## src/rtl/sys_panel_cond_if.sv

```systemverilog
// Front-panel conditioner signal bundle: raw switch inputs plus divided clock,
// tick and debounced/edge outputs.
interface sys_panel_cond_if #(
  parameter int NSW = 4
);
  logic [NSW-1:0] sw_IN;
  logic           SYSCLK;
  logic           SYSTICK;
  logic [NSW-1:0] sw_LEVEL;
  logic [NSW-1:0] sw_PRESS;
  logic [NSW-1:0] sw_RELEASE;

  modport master (
    output sw_IN,
    input  SYSCLK, SYSTICK, sw_LEVEL, sw_PRESS, sw_RELEASE
  );

  modport slave (
    input  sw_IN,
    output SYSCLK, SYSTICK, sw_LEVEL, sw_PRESS, sw_RELEASE
  );
endinterface

```

## src/rtl/sys_panel_cond.sv

```systemverilog
// Front-panel conditioner: clock divider with tick, per-switch synchronizer and
// debouncer, and press/release pulses aligned to the divided-clock tick.
module sys_panel_cond #(
  parameter int NSW      = 4,
  parameter int DIV_LOG2 = 2,
  parameter int DEB_BITS = 16
) (
  input logic             EXTCLK,
  input logic             RESETn,
  sys_panel_cond_if.slave pif
);
  localparam logic [DIV_LOG2-1:0] DIV_MAX = '1;
  localparam logic [DEB_BITS-1:0] DEB_MAX = '1;

  // run_q is the release flop; the state registers gated by it form the second stage.
  logic                run_q, run_d;
  logic [DIV_LOG2-1:0] div_q, div_d;
  logic [NSW-1:0]      sync0_q, sync0_d;
  logic [NSW-1:0]      sync1_q, sync1_d;
  logic [NSW-1:0]      level_q, level_d;
  logic [NSW-1:0]      press_q, press_d;
  logic [NSW-1:0]      rel_q, rel_d;
  logic [DEB_BITS-1:0] deb_q [NSW];
  logic [DEB_BITS-1:0] deb_d [NSW];
  logic                tick;

  assign tick = run_q && (div_q == DIV_MAX);

  always_comb begin
    run_d   = 1'b1;
    div_d   = div_q;
    sync0_d = sync0_q;
    sync1_d = sync1_q;
    level_d = level_q;
    press_d = press_q;
    rel_d   = rel_q;
    for (int i = 0; i < NSW; i++) deb_d[i] = deb_q[i];

    if (run_q) begin
      div_d   = div_q + DIV_LOG2'(1);
      sync0_d = pif.sw_IN;
      sync1_d = sync0_q;
      // Pending flags drain on the tick; a new edge in the same cycle re-arms them.
      press_d = press_q & ~{NSW{tick}};
      rel_d   = rel_q & ~{NSW{tick}};
      for (int i = 0; i < NSW; i++) begin
        if (sync1_q[i] == level_q[i]) begin
          deb_d[i] = '0;
        end else if (deb_q[i] == DEB_MAX) begin
          deb_d[i]   = '0;
          level_d[i] = ~level_q[i];
          if (level_q[i]) rel_d[i]   = 1'b1;
          else            press_d[i] = 1'b1;
        end else begin
          deb_d[i] = deb_q[i] + DEB_BITS'(1);
        end
      end
    end
  end

  always_ff @(posedge EXTCLK or negedge RESETn) begin
    if (!RESETn) begin
      run_q   <= 1'b0;
      div_q   <= '0;
      sync0_q <= '0;
      sync1_q <= '0;
      level_q <= '0;
      press_q <= '0;
      rel_q   <= '0;
      for (int i = 0; i < NSW; i++) deb_q[i] <= '0;
    end else begin
      run_q   <= run_d;
      div_q   <= div_d;
      sync0_q <= sync0_d;
      sync1_q <= sync1_d;
      level_q <= level_d;
      press_q <= press_d;
      rel_q   <= rel_d;
      for (int i = 0; i < NSW; i++) deb_q[i] <= deb_d[i];
    end
  end

  assign pif.SYSCLK     = div_q[DIV_LOG2-1];
  assign pif.SYSTICK    = tick;
  assign pif.sw_LEVEL   = level_q;
  assign pif.sw_PRESS   = press_q & {NSW{tick}};
  assign pif.sw_RELEASE = rel_q & {NSW{tick}};
endmodule

```

## src/flat_wrapper.sv

```systemverilog
// flat-port wrapper written by rule: the top's interface ports become plain ports
module sys_panel_cond_flat 
#(
  parameter int NSW      = 4,
  parameter int DIV_LOG2 = 2,
  parameter int DEB_BITS = 16
)
  (EXTCLK, RESETn, pif_sw_IN, pif_SYSCLK, pif_SYSTICK, pif_sw_LEVEL, pif_sw_PRESS, pif_sw_RELEASE);
  sys_panel_cond_if #(.NSW(NSW)) pif_i ();
  input logic EXTCLK;
  input logic RESETn;
  input wire logic [$bits(pif_i.sw_IN)-1:0] pif_sw_IN;
  output wire logic [$bits(pif_i.SYSCLK)-1:0] pif_SYSCLK;
  output wire logic [$bits(pif_i.SYSTICK)-1:0] pif_SYSTICK;
  output wire logic [$bits(pif_i.sw_LEVEL)-1:0] pif_sw_LEVEL;
  output wire logic [$bits(pif_i.sw_PRESS)-1:0] pif_sw_PRESS;
  output wire logic [$bits(pif_i.sw_RELEASE)-1:0] pif_sw_RELEASE;
  assign pif_i.sw_IN = pif_sw_IN;
  assign pif_SYSCLK = pif_i.SYSCLK;
  assign pif_SYSTICK = pif_i.SYSTICK;
  assign pif_sw_LEVEL = pif_i.sw_LEVEL;
  assign pif_sw_PRESS = pif_i.sw_PRESS;
  assign pif_sw_RELEASE = pif_i.sw_RELEASE;
  sys_panel_cond #(.NSW(NSW), .DIV_LOG2(DIV_LOG2), .DEB_BITS(DEB_BITS)) u_core (.EXTCLK(EXTCLK), .RESETn(RESETn), .pif(pif_i));
endmodule
```

## config.mk

```make
export PLATFORM = ihp-sg13g2
export DESIGN_NAME = sys_panel_cond_flat
export DESIGN_NICKNAME = d
export VERILOG_FILES = /design/src/rtl/sys_panel_cond_if.sv /design/src/rtl/sys_panel_cond.sv /design/src/flat_wrapper.sv
export SDC_FILE = /design/constraint.sdc
export NUM_CORES = 1
export LEC_CHECK = 0
export BUFFER_PORTS_ARGS = -buffer_cell sg13g2_buf_4
export CAP_MARGIN = 20
export CORE_ASPECT_RATIO = 1.4
export CORE_MARGIN = 20
export CORE_UTILIZATION = 60
export CTS_CLUSTER_SIZE = 7
export DETAILED_ROUTE_END_ITERATION = 12
export PLACE_DENSITY = 0.81
export SLEW_MARGIN = 10
export SYNTH_ARGS = -nofsm -noshare
export SYNTH_HDL_FRONTEND = slang
export SYNTH_SLANG_ARGS = --single-unit
```

## constraint.sdc

```tcl
create_clock -name EXTCLK -period 1.9 [get_ports EXTCLK]
set_input_delay 0.285 -clock EXTCLK [delete_from_list [all_inputs] [get_ports EXTCLK]]
set_output_delay 0.285 -clock EXTCLK [all_outputs]
set_load 0.02 [all_outputs]
```

---- After elaboration in Yosys (flattened, before gate mapping) ----
Index checks and enable logic that the tools add are counted.
storage, ports and cells
  output and inout port bits .............. 14
  register bits after elaboration ......... 87
  bits of input ports ..................... 6
  word-level logic and storage cells ...... 78
operators by class
  equality and inequality tests ........... 9
  reduce and logical (&&, ||, !) cells .... 5
  bitwise logic cells ..................... 13
  muxes and demuxes ....................... 32
  add/sub/neg operators ................... 5
operators with widths
  cell                                            number
  2-to-1 mux 16 bit                               8
  adder 16 x 1 -> 16 bit (second input constant)  4
  == test 16 bit (second input constant)          4
  2-to-1 mux 1 bit                                24
  bitwise AND 4 bit                               4
  AND reduction 3 bit                             4
  NOT 1 bit                                       8
  == test 1 bit                                   4
  NOT 4 bit                                       1
  adder 2 x 1 -> 2 bit (second input constant)    1
  == test 2 bit (second input constant)           1
  logical AND 1 bit                               1

---- Depth between registers and ports, before layout ----
Gate-level depths: netlist of the first run.
  word-level depth ........................ 7
  mapped depth ............................ 7
  mapped depth without buffers ............ 4

---- Worst setup path before layout of the first run ----
OpenSTA, ideal clock, no wires.
  kind .................................... reg2reg
  from .................................... register u_core.level_q[2], in the netlist u_core.pif.sw_LEVEL[2]
  to ...................................... register u_core.rel_q[2]
  data required time ...................... 1.782 ns
  setup time .............................. 0.118 ns
  period minus slack after synthesis ...... 1.139 ns
  setup slack ............................. 0.761 ns
  buffers on the path ..................... 0
  arrival ................................. 1.021 ns
  cell stages (with the launch flop) ...... 5
  path through ............................ dfrbpq_1 > xor2_1 > nand2_2 > nor4_2 > a21o_1
on the way
  cells in the longest elaborated chain, start to end .. 3
  elaborated cells between the ends (all ways) .. 4
  those cells by class .................... 1 x eq/ne; 3 x mux
RTL lines
  item                    RTL line              source
  from (decl)             sys_panel_cond.sv:20  logic [NSW-1:0] level_q, level_d;
  from (signal assigned)  sys_panel_cond.sv:76  level_q <= level_d;
  2-to-1 mux 1 bit        sys_panel_cond.sv:52  if (level_q[i]) rel_d[i] = 1'b1;
  2-to-1 mux 1 bit        sys_panel_cond.sv:49  end else if (deb_q[i] == DEB_MAX) begin
  2-to-1 mux 1 bit *      sys_panel_cond.sv:47  if (sync1_q[i] == level_q[i]) begin
  to (signal assigned)    sys_panel_cond.sv:78  rel_q <= rel_d;
  to (decl)               sys_panel_cond.sv:22  logic [NSW-1:0] rel_q, rel_d;
Every way passes the cells marked *; elsewhere a longest branch is shown, timed or not.
A chain may end at the register's enable or synchronous reset.

---- Final worst setup path of the first run ----
  from .................................... register u_core.div_q[1]
  to ...................................... output port pif_sw_RELEASE[1]
on the way
  cells in the longest elaborated chain, start to end .. 3
RTL lines
  item                    RTL line              source
  from (decl)             sys_panel_cond.sv:17  logic [DIV_LOG2-1:0] div_q, div_d;
  from (signal assigned)  sys_panel_cond.sv:73  div_q <= div_d;
  == test 2 bit           sys_panel_cond.sv:27  assign tick = run_q && (div_q == DIV_MAX);
  logical AND 1 bit       sys_panel_cond.sv:27
  bitwise AND 4 bit       sys_panel_cond.sv:87  assign pif.sw_RELEASE = rel_q & {NSW{tick}};
  to (decl)               flat_wrapper.sv:17    output wire logic [$bits(pif_i.sw_RELEASE)-1:0] pif_sw_RELEASE;
No other way between the ends.

==> results.md, run 1 <==
* Syn Inst Count at 516
* Final Hold Viols at 0
* WL per Instance at 24.7 um
* Switching power at 0.764 mW
* Port buffer count at 19
* Fmax at 0.670 GHz
* Nets at 571
* Most common cell in the synthesized netlist: dfrbpq_1
* Status: finished, violations left
* Net Count, Synth at 522
* Mapped Area at 8500 sq um
* Pwr Density at 453 nW/um^2
* Clock share of power at 26.5%
* Cts hold-fix bufs at 0
* Placed Instances at 546
* Post-Layout Cell Count at 572
* CTS tree: done
* Top Metal Used: Metal5
* Largest net degree at the start of global routing at 17
* Final setup vio count at 0
* CP endpoint kind: output pin
* Top cell type's share of synthesized area at 50.2%
* Diodes inserted at 0
* Layout overhead on the synthesized area at 8.60%
* Net Sw Frac at 18.3%
* Slew headroom at 85.1%
* Number of buffers on the longest clock path at 2
* Setup Buffers After CTS at 0
* Crit path launch type: register
* Routed WL at 14100 um
* # clock sinks at 87
* DR WL Metal3 at 5100 um
* Netlist cell types at 34
* Ports at 20
* Global Route Usage Sum at 7.82%
* DR vias at 3952
* Post-route DRC at 0
* Max_cap viols at 0
* Max-fanout violation count at 1
* Syn. warnings at 1
* Reg power frac at 65.4%
* Worst-Margin Slew at 0.374 ns
* Initial Util at 62.3%
* Die area at 25400 sq um
* Fin Setup TNS at 0 ns
* Min Clock Period, post-route at 1.49 ns
* Pwr Total at 4.18 mW
* CTS resizes at 0
* Floorplan Core Area at 13700 sq um
* Reg clk slew, reported paths at 0.03 ns
* Worst vdd ir at 5060 uV
* CTS buffer count at 17
* Final period util at 78.5%
* Placer Congestion at 0.453
* Clk_skew at 0.00509 ns
* Crit path DAT at 1.21 ns
* Total grt overflow at 0
* Metal2 wire length at 8400 um
* Initial antenna violation count at 0
* Pint at 3.42 mW
* H-tree Lvls at 4
* Tap cell count at 0
* Top cells by count, synth: 87 x dfrbpq_1, 63 x o21ai_1, 49 x nand2_1
* CP required at 1.62 ns
* Hold crit path type: in -> reg
* Logic pwr share at 8.1%
* Cell accounting for the most synthesized area: dfrbpq_1
* Hold slack at 0.140 ns
* RSZ-0062 raised after global routing: no
* DRT iter0 DRCs at 295
* Std-Cell Rows at 36
* Die width at 141 um
* DRT Pass-1 Iters at 4
* DR vias/cell at 6.91
* Share of cells above drive strength 1 at 7.87%
* Die Span Y at 181 um
* Leak at 328 nW
* Routed wl Metal4 at 611 um
* First-pass GRT wire length at 23300 um
* Seq/Total Area, Yosys at 50.2%
* DPL Wire Length at 10600 um
* Violations in the final reports: fanout limit
* Largest cells by area after synthesis: dfrbpq_1 50%, o21ai_1 6.7%, nand2_1 4.2%
* Final Max Tran Viols at 0
* Max FO, Critical Path at 5
* Seq cells post-synth at 87
* Root buffer cell: buf_4
* Antenna Nets Post-Route at 0
* Clock latency at the later pin of the worst-skew pair at 0.34 ns
* Number of global-route vias before repair at 3775
* Syn_area_per_cell at 16.5 sq um
* Crit Path Category: reg -> out
* Final core utilization at 67.6%
* Synth Flop Type: dfrbpq_1
routing by layer:
metal | up-vias | track usage (%)
Metal2 | 1807 | 22.9
Metal5 | - | 0
Metal1 | 2006 | -
Metal3 | 137 | 9.91
Metal4 | 2 | 0
cell type report:
type | count | area (sq um)
Tie cell | 1 | 7.26
Timing Repair Buffer | 66 | 621
Clock buffer | 17 | 392
Clock inverter | 9 | 49.0
Fill cell | 648 | 4420
Sequential cell | 87 | 4260
Multi-Input combinational cell | 365 | 3750
Inverter | 27 | 147
metrics by stage:
| stage | setup WS [ns] | instance area, sq um |
|---|---|---|
| 6_report | 0.409 | 9230 |
| 5_1_grt | 0.305 | 9230 |
| 4_1_cts | 0.381 | 9230 |
| 3_5_place_dp | 0.626 | 8790 |
| 3_3_place_gp | 0.653 | 8790 |
| 2_1_floorplan | 0.761 | 8500 |
critical path, stage by stage (launching register included):
cell	delay, ns
dfrbpq_1	0.23
nand3_1	0.16
inv_1	0.14
buf_1	0.14
and2_1	0.11
buf_4	0.10
cells by family (layout without fill, tap and decap cells):
kind of cell | count (synthesis) | after routing | share of synthesized area (%)
AO/OA/AOI/OAI | 121 | 121 | 14.2
XOR/XNOR | 11 | 11 | 1.88
other | 1 | 1 | 0.0854
AND/OR/NAND/NOR | 213 | 213 | 23.8
multiplexers | 20 | 20 | 4.29
buffers and inverters | 63 | 119 | 5.61
flip-flops | 87 | 87 | 50.2
worst paths after layout:
| check | from | end | slack, ns | cells past startpoint |
|---|---|---|---|---|
| min in group asynchronous | RESETn | u_core.deb_q[14]$_DFFE_PN0P_ | 0.15 | 1 |
| setup / recovery | u_core.div_q[1]$_DFFE_PN0P_ | pif_sw_RELEASE[1] | 0.41 | 5 |
| setup reg to reg | u_core.pif.sw_LEVEL[2]$_DFFE_PN0P_ | u_core.deb_q[21]$_DFFE_PN0P_ | 0.60 | 5 |
| hold / removal | pif_sw_IN[3] | u_core.sync0_q[3]$_DFFE_PN0P_ | 0.14 | 2 |
| max in group asynchronous | RESETn | u_core.deb_q[50]$_DFFE_PN0P_ | 1.16 | 3 |
| hold reg to reg | u_core.press_q[1]$_DFFE_PN0P_ | u_core.press_q[1]$_DFFE_PN0P_ | 0.29 | 2 |
state kept, by name, indices dropped and copies added, names as in the netlist:
signal / flops
u_core.run_q: 1
u_core.sync0_q: 4
u_core.press_q: 4
u_core.pif.sw_LEVEL: 4
u_core.rel_q: 4
u_core.deb_q: 64
u_core.sync1_q: 4
u_core.div_q: 2
cell usage in the layout (no fill, tap or decap), types with 2 or more instances in the layout:
cell,instances
dfrbpq_1,87
o21ai_1,63
nand2_1,49
buf_1,45
inv_1,36
nand3_1,31
a21oi_1,28
and2_1,23
a21o_1,23
nor3_1,21
nand4_1,21
buf_4,20
mux2_1,19
buf_8,16
nor4_1,13
nand2b_1,12
nor2_1,11
xnor2_1,7
and4_1,5
nor2b_1,5
and3_1,5
xor2_1,4
nor4_2,4
nand3b_1,4
a22oi_1,4
a221oi_1,3
or2_1,3
or4_1,3
buf_2,2
power by group through the flow:
stage	Combinational, mW	Clock [mW]	Sequential, mW
after floorplan	0.239	0	2.73
after global placement	0.322	0	2.75
after detailed placement	0.334	0	2.76
after CTS	0.338	1.14	2.73
after global routing	0.374	1.20	2.75
final	0.338	1.11	2.73
Power figures use the tool's default switching activity.
==> run 2: changes to the inputs <==
Settings changed: ABC_AREA from default to 1, CORE_UTILIZATION 60 to 54, PLACE_DENSITY 0.81 to 0.77.
Clock period 1.9 ns to 1.3 ns, I/O delays scaled along.
==> run 2 against run 1 <==
Net effect:
- the run ends with fanout limit, setup timing unresolved
- final cell count is 16% higher
- total power increased by 46%
- sequential cell count is the same
- cell area is 2.1% higher
- via count decreased by 4.6%
- critical path type is now reg -> reg
==> results.md, run 2 <==
* Most common cell in the synthesized netlist: nand2_1
* DR vias/cell at 5.69
* Total grt overflow at 0
* Seq cells post-synth at 87
* DR vias at 3772
* Multi-input gate area at 2920 sq um
* Tap cell count at 0
* Crit path launch type: register
* Net Sw Frac at 17.2%
* CP max stage delay at 0.19 ns
* Crit path DAT at 1.68 ns
* Switching power at 1.05 mW
* Top cell family by delay on the critical path: simple AND/OR/NAND/NOR gates
* First-pass GRT wire length at 21700 um
* Critical Path End: u_core.press_q[2]$_DFFE_PN0P_
* # clock sinks at 87
* Floorplan Core Area at 13700 sq um
* Share of cells above drive strength 1 at 19.3%
* DRT Pass-1 Iters at 4
* Chain of cells forming the critical path: nand3_1, nor2_2, nand4_1, nor2_1, nand3_1, nor2_2, nand3_1, nor2_2, nand3_1, o21ai_1
* Root buffer cell: buf_4
* Global Route Usage Sum at 7.41%
* Placer Congestion at 0.468
* Largest net degree at the start of global routing at 17
* Cell accounting for the most synthesized area: dfrbpq_1
* Pwr Density at 648 nW/um^2
* Max FO, Critical Path at 3
* Synth Flop Type: dfrbpq_1
* Clk_skew at 0.00637 ns
* Critical-path top delay cell: dfrbpq_1
* Final setup vio count at 26
* Final period util at 114%
* CP endpoint kind: register
* Syn Inst Count at 514
* Ports at 20
* Fin area at 9430 sq um
* Nets at 656
* Die area at 25600 sq um
* Min Clock Period, post-route at 1.48 ns
* Leading cell type in the layout, fill and taps excluded: buf_1
* Logic pwr share at 8.4%
* Diodes inserted at 0
* PnR worst setup slack at -0.179 ns
* Die width at 141 um
* R2r worst-path depth at 10
* Fmax at 0.676 GHz
* Post-synthesis mux area share at 0.469%
* Reg clk slew, reported paths at 0.04 ns
* Net Count, Synth at 520
* Worst vdd ir at 8220 uV
* Clock share of power at 27.9%
* Netlist cell types at 26
* Crit Path Category: reg -> reg
* CP required at 1.50 ns
* Status: finished, violations left
* Syn_area_per_cell at 15.0 sq um
* Seq/Total Area, Yosys at 55.1%
* Layout overhead on the synthesized area at 22.0%
* Antenna Nets Post-Route at 0
* Most frequent cell on the critical path: nand3_1
* Std-Cell Rows at 36
* Post-route DRC at 0
* Initial antenna violation count at 0
* Routed WL at 13500 um
* Hold crit path type: in -> reg
* Simple-gate portion of the synthesized area at 25.8%
* Violations in the final reports: fanout limit, setup timing
* Initial Util at 56.3%
* R2r setup slk at -0.18 ns
* WL per Instance at 20.4 um
* CTS tree: done
* Most frequent cells in the layout: 97 x buf_1, 90 x inv_1, 80 x dfrbpq_1
* Final Hold Viols at 0
* Clock latency at the later pin of the worst-skew pair at 0.34 ns
* Port buffer count at 19
* Worst-Margin Slew at 0.241 ns
* Syn. warnings at 1
* Max_cap viols at 0
* Area post-placement at 8500 sq um
* Cell depth of the worst setup path at 10
* Slew headroom at 90.4%
* Seq. cell area at 4270 sq um
* Leak at 329 nW
* Final core utilization at 68.7%
* DPL Wire Length at 9460 um
* Launch point of the worst path: u_core.deb_q[18]$_DFFE_PN0P_
* Largest family of logic cells by synthesized area: simple AND/OR/NAND/NOR gates
* Die Span Y at 182 um
* Buffers and inverters on the worst path at 0
* DRT iter0 DRCs at 252
* R2R Path Start: u_core.deb_q[18]$_DFFE_PN0P_
* Largest register FFs at 64
* Top cell type's share of synthesized area at 55.1%
* Reg-to-reg endpoint: u_core.press_q[2]$_DFFE_PN0P_
* Hold depth at 3
* Largest cells by area after synthesis: dfrbpq_1 55%, nand2_1 8.8%, o21ai_1 7.0%
* Final Max Tran Viols at 0
* Post-synthesis compound-gate area fraction at 9.34%
* RSZ-0062 raised after global routing: yes
* Number of global-route vias before repair at 3683
* XOR/XNOR Fraction of Synth Area at 0.751%
* Biggest register: u_core.deb_q
* H-tree Lvls at 4
* Top cells by count, synth: 94 x nand2_1, 87 x dfrbpq_1, 87 x inv_1
* Number of buffers on the longest clock path at 2
* Reg power frac at 63.6%
* Pint at 5.06 mW
* CTS buffer count at 17
* Fillers at 635
* Mapped Area at 7730 sq um
* Max-fanout violation count at 1
[run 2: how the worst min path moves through the flow]
stage | start | slack (ns) | endpoint
2_1_floorplan | u_core.div_q[0]$_DFFE_PN0P_ | 0.26 | u_core.div_q[0]$_DFFE_PN0P_
3_3_place_gp | u_core.div_q[0]$_DFFE_PN0P_ | 0.27 | u_core.div_q[0]$_DFFE_PN0P_
3_5_place_dp | u_core.div_q[0]$_DFFE_PN0P_ | 0.28 | u_core.div_q[0]$_DFFE_PN0P_
4_1_cts | pif_sw_IN[3] | 0.007 | u_core.sync0_q[3]$_DFFE_PN0P_
5_1_grt | pif_sw_IN[2] | 0.008 | u_core.sync0_q[2]$_DFFE_PN0P_
6_report | pif_sw_IN[2] | 0.02 | u_core.sync0_q[2]$_DFFE_PN0P_
[run 2: cells by family after synthesis]
family | count (synthesis)
mux | 2
other cells | 1
simple gates | 232
xor+xnor | 4
compound gates | 79
flops | 87
buf+inv | 109
[run 2: metrics by stage]
stage | setup TNS (ns) | setup slack (ns) | power, mW | instances | hold WS (ns)
after CTS | -0.926 | -0.0898 | 6.07 | 655 | 0.00663
final | -2.44 | -0.179 | 6.11 | 663 | 0.0225
after floorplan | -0.921 | -0.0873 | 4.16 | 514 | 0.256
after global routing | -6.99 | -0.345 | 6.30 | 663 | 0.00840
after global placement | -0.190 | -0.0285 | 4.33 | 596 | 0.267
after detailed placement | -0.644 | -0.0872 | 4.35 | 596 | 0.282
[run 2: power groups by stage]
stage,registers (mW),clock network (mW),logic [mW]
2_1_floorplan,3.92,0,0.235
3_3_place_gp,3.91,0,0.417
3_5_place_dp,3.92,0,0.435
4_1_cts,3.88,1.73,0.455
5_1_grt,3.90,1.84,0.566
6_report,3.89,1.71,0.516
[run 2: final cells by class]
| cell class | instances | area share (%) |
|---|---|---|
| clock inverter | 9 | 0.520 |
| sequential | 87 | 45.3 |
| clock buffer | 23 | 4.62 |
| tie | 1 | 0.0770 |
| multi-input combinational | 317 | 30.9 |
| inverter | 92 | 5.56 |
| timing repair buffer | 134 | 12.9 |
[run 2: worst register-to-register path, delay by kind of cell (launching register included)]
family | cells | stage delay [ns]
and+or+nand+nor | 9 | 1.08
DFF | 1 | 0.19
AOI/OAI and AO/OA | 1 | 0.08
[run 2: per-layer routing]
metal / track usage, % / wire (um)
Metal2: 21.5 / 8190
Metal3: 9.33 / 4730
Metal4: 0.269 / 586
Metal5: 0 / 0
[run 2: what timing repair did]
action	in CTS	in global routing
resized for setup	18	35
pin swaps	4	9
setup endpoints to repair	28	52
endpoints found under the hold margin	0	1
hold buffers	0	1
setup buffers	27	20
==> run 3: changes to the inputs <==
Settings changed: CORE_UTILIZATION 54 to 60, PLACE_DENSITY 0.77 to 0.81.
Clock period 1.3 ns to 1.8 ns, I/O delays scaled along.
==> run 3 against run 2 <==
Net effect:
- the run ends with fanout limit unresolved
- core utilization up 1.7 points
- final cell count down 12%
- maximum frequency down 10%
- sequential cell count unchanged
- non-clock buffer count down 71
- worst setup slack better by 0.33 ns
==> results.md, run 3 (synthesis results as in run 2) <==
* DRT Pass-1 Iters at 4
* Number of global-route vias before repair at 3324
* Diodes inserted at 0
* Final Hold Viols at 0
* Reg clk slew, reported paths at 0.03 ns
* Final setup vio count at 0
* Floorplan Core Area at 12300 sq um
* Leak at 276 nW
* Ports at 20
* Max_cap viols at 0
* Max-fanout violation count at 1
* Global Route Usage Sum at 7.15%
* Initial antenna violation count at 0
* Fin Setup TNS at 0 ns
* Antenna Nets Post-Route at 0
* DRT iter0 DRCs at 222
* Largest register FFs at 64
* Layout overhead on the synthesized area at 11.8%
* Hold slack at 0.107 ns
* Pwr Density at 490 nW/um^2
* CTS buffer count at 17
* Fillers at 573
* Status: finished, violations left
* First-pass GRT wire length at 19500 um
* Placer Congestion at 0.473
* Min Clock Period, post-route at 1.65 ns
* Hold crit path type: in -> reg
* Crit path DAT at 1.85 ns
* Final period util at 91.6%
* Crit path launch type: register
* Worst-Margin Slew at 0.263 ns
* Most frequent cells in the layout: 96 x inv_1, 94 x nand2_1, 87 x dfrbpq_1
* DR vias/cell at 5.92
* Clk_skew at 0.00342 ns
* Total grt overflow at 0
* # clock sinks at 87
* Die area at 23700 sq um
* Post-route DRC at 0
* Fmax at 0.607 GHz
* Pwr Total at 4.23 mW
* Post-Layout Cell Count at 586
* H-tree Lvls at 4
* Biggest register: u_core.deb_q
* Die Span Y at 174 um
* R2r worst-path depth at 11
* Tap cell count at 0
* Routed WL at 11700 um
* CP required at 2.00 ns
* Port buffer count at 19
* WL per Instance at 20.0 um
* Largest net degree at the start of global routing at 17
* Std-Cell Rows at 34
* Number of buffers on the longest clock path at 2
* Worst vdd ir at 4180 uV
* Nets at 585
* Violations in the final reports: fanout limit
* Share of cells above drive strength 1 at 11.6%
* Initial Util at 63.0%
* Max FO, Critical Path at 4
* Placed Instances at 552
* Die width at 136 um
* RSZ-0062 raised after global routing: no
* Leading cell type in the layout, fill and taps excluded: inv_1
* Crit Path Category: reg -> reg
* CP endpoint kind: register
* CTS tree: done
* Slew headroom at 89.5%
* Clock latency at the later pin of the worst-skew pair at 0.33 ns
* Hold depth at 3
* DR vias at 3470
* Final Max Tran Viols at 0
* Cts hold-fix bufs at 0
* Root buffer cell: buf_4
* DPL Wire Length at 8950 um
[run 3: timing repair]
action                                  in CTS  in global routing
endpoints found under the setup margin       0                 11
resized for setup                            0                  1
setup buffers                                0                  8
[run 3: worst paths after layout]
path / from / endpoint / slack [ns]
max: u_core.deb_q[33]$_DFFE_PN0P_ / u_core.press_q[1]$_DFFE_PN0P_ / 0.15
min: pif_sw_IN[3] / u_core.sync0_q[3]$_DFFE_PN0P_ / 0.11
max reg2reg: u_core.deb_q[33]$_DFFE_PN0P_ / u_core.press_q[1]$_DFFE_PN0P_ / 0.15
min reg2reg: u_core.rel_q[2]$_DFFE_PN0P_ / u_core.rel_q[2]$_DFFE_PN0P_ / 0.29
max in group asynchronous: RESETn / u_core.deb_q[58]$_DFFE_PN0P_ / 1.13
min in group asynchronous: RESETn / u_core.deb_q[20]$_DFFE_PN0P_ / 0.26
[run 3: worst max-delay path: stages, from the launching register on]
cell	delay, ns
dfrbpq_1	0.19
nand2_2	0.08
nor3_2	0.10
nand4_1	0.16
buf_4	0.12
nor3_2	0.12
nand4_1	0.24
nor3_2	0.17
nand3_1	0.16
inv_2	0.06
nand2_2	0.05
o21ai_1	0.05
[run 3: final cells by class]
| class | instances | area [sq um] | share of cell area [%] |
|---|---|---|---|
| repair buffers | 63 | 606 | 7.01 |
| clock buffers | 17 | 392 | 4.54 |
| multi-input cells | 317 | 2810 | 32.6 |
| inverters | 92 | 510 | 5.90 |
| flip-flops and latches | 87 | 4260 | 49.3 |
| tie cells | 1 | 7.26 | 0.0840 |
| clock inverters | 9 | 49.0 | 0.567 |
[run 3: where the power goes]
part	internal (mW)	switching [mW]
logic	0.0991	0.169
registers	2.76	0.0482
clock network	0.685	0.470
[run 3: stage by stage]
stage          utilization, %  area (sq um)  setup WS, ns
6_report                 70.4          8640         0.151
5_1_grt                  70.4          8640       0.00749
4_1_cts                  69.8          8570         0.144
3_5_place_dp             66.2          8130         0.160
3_3_place_gp             66.2          8130         0.245
2_1_floorplan               -          7730         0.406
[run 3: per-layer routing]
layer | up-vias | wire (um) | global-route usage [%]
Metal3 | 108 | 4400 | 10.0
Metal4 | 0 | 662 | 0.0578
Metal1 | 1846 | - | -
Metal5 | - | 0 | 0
Metal2 | 1516 | 6630 | 19.5
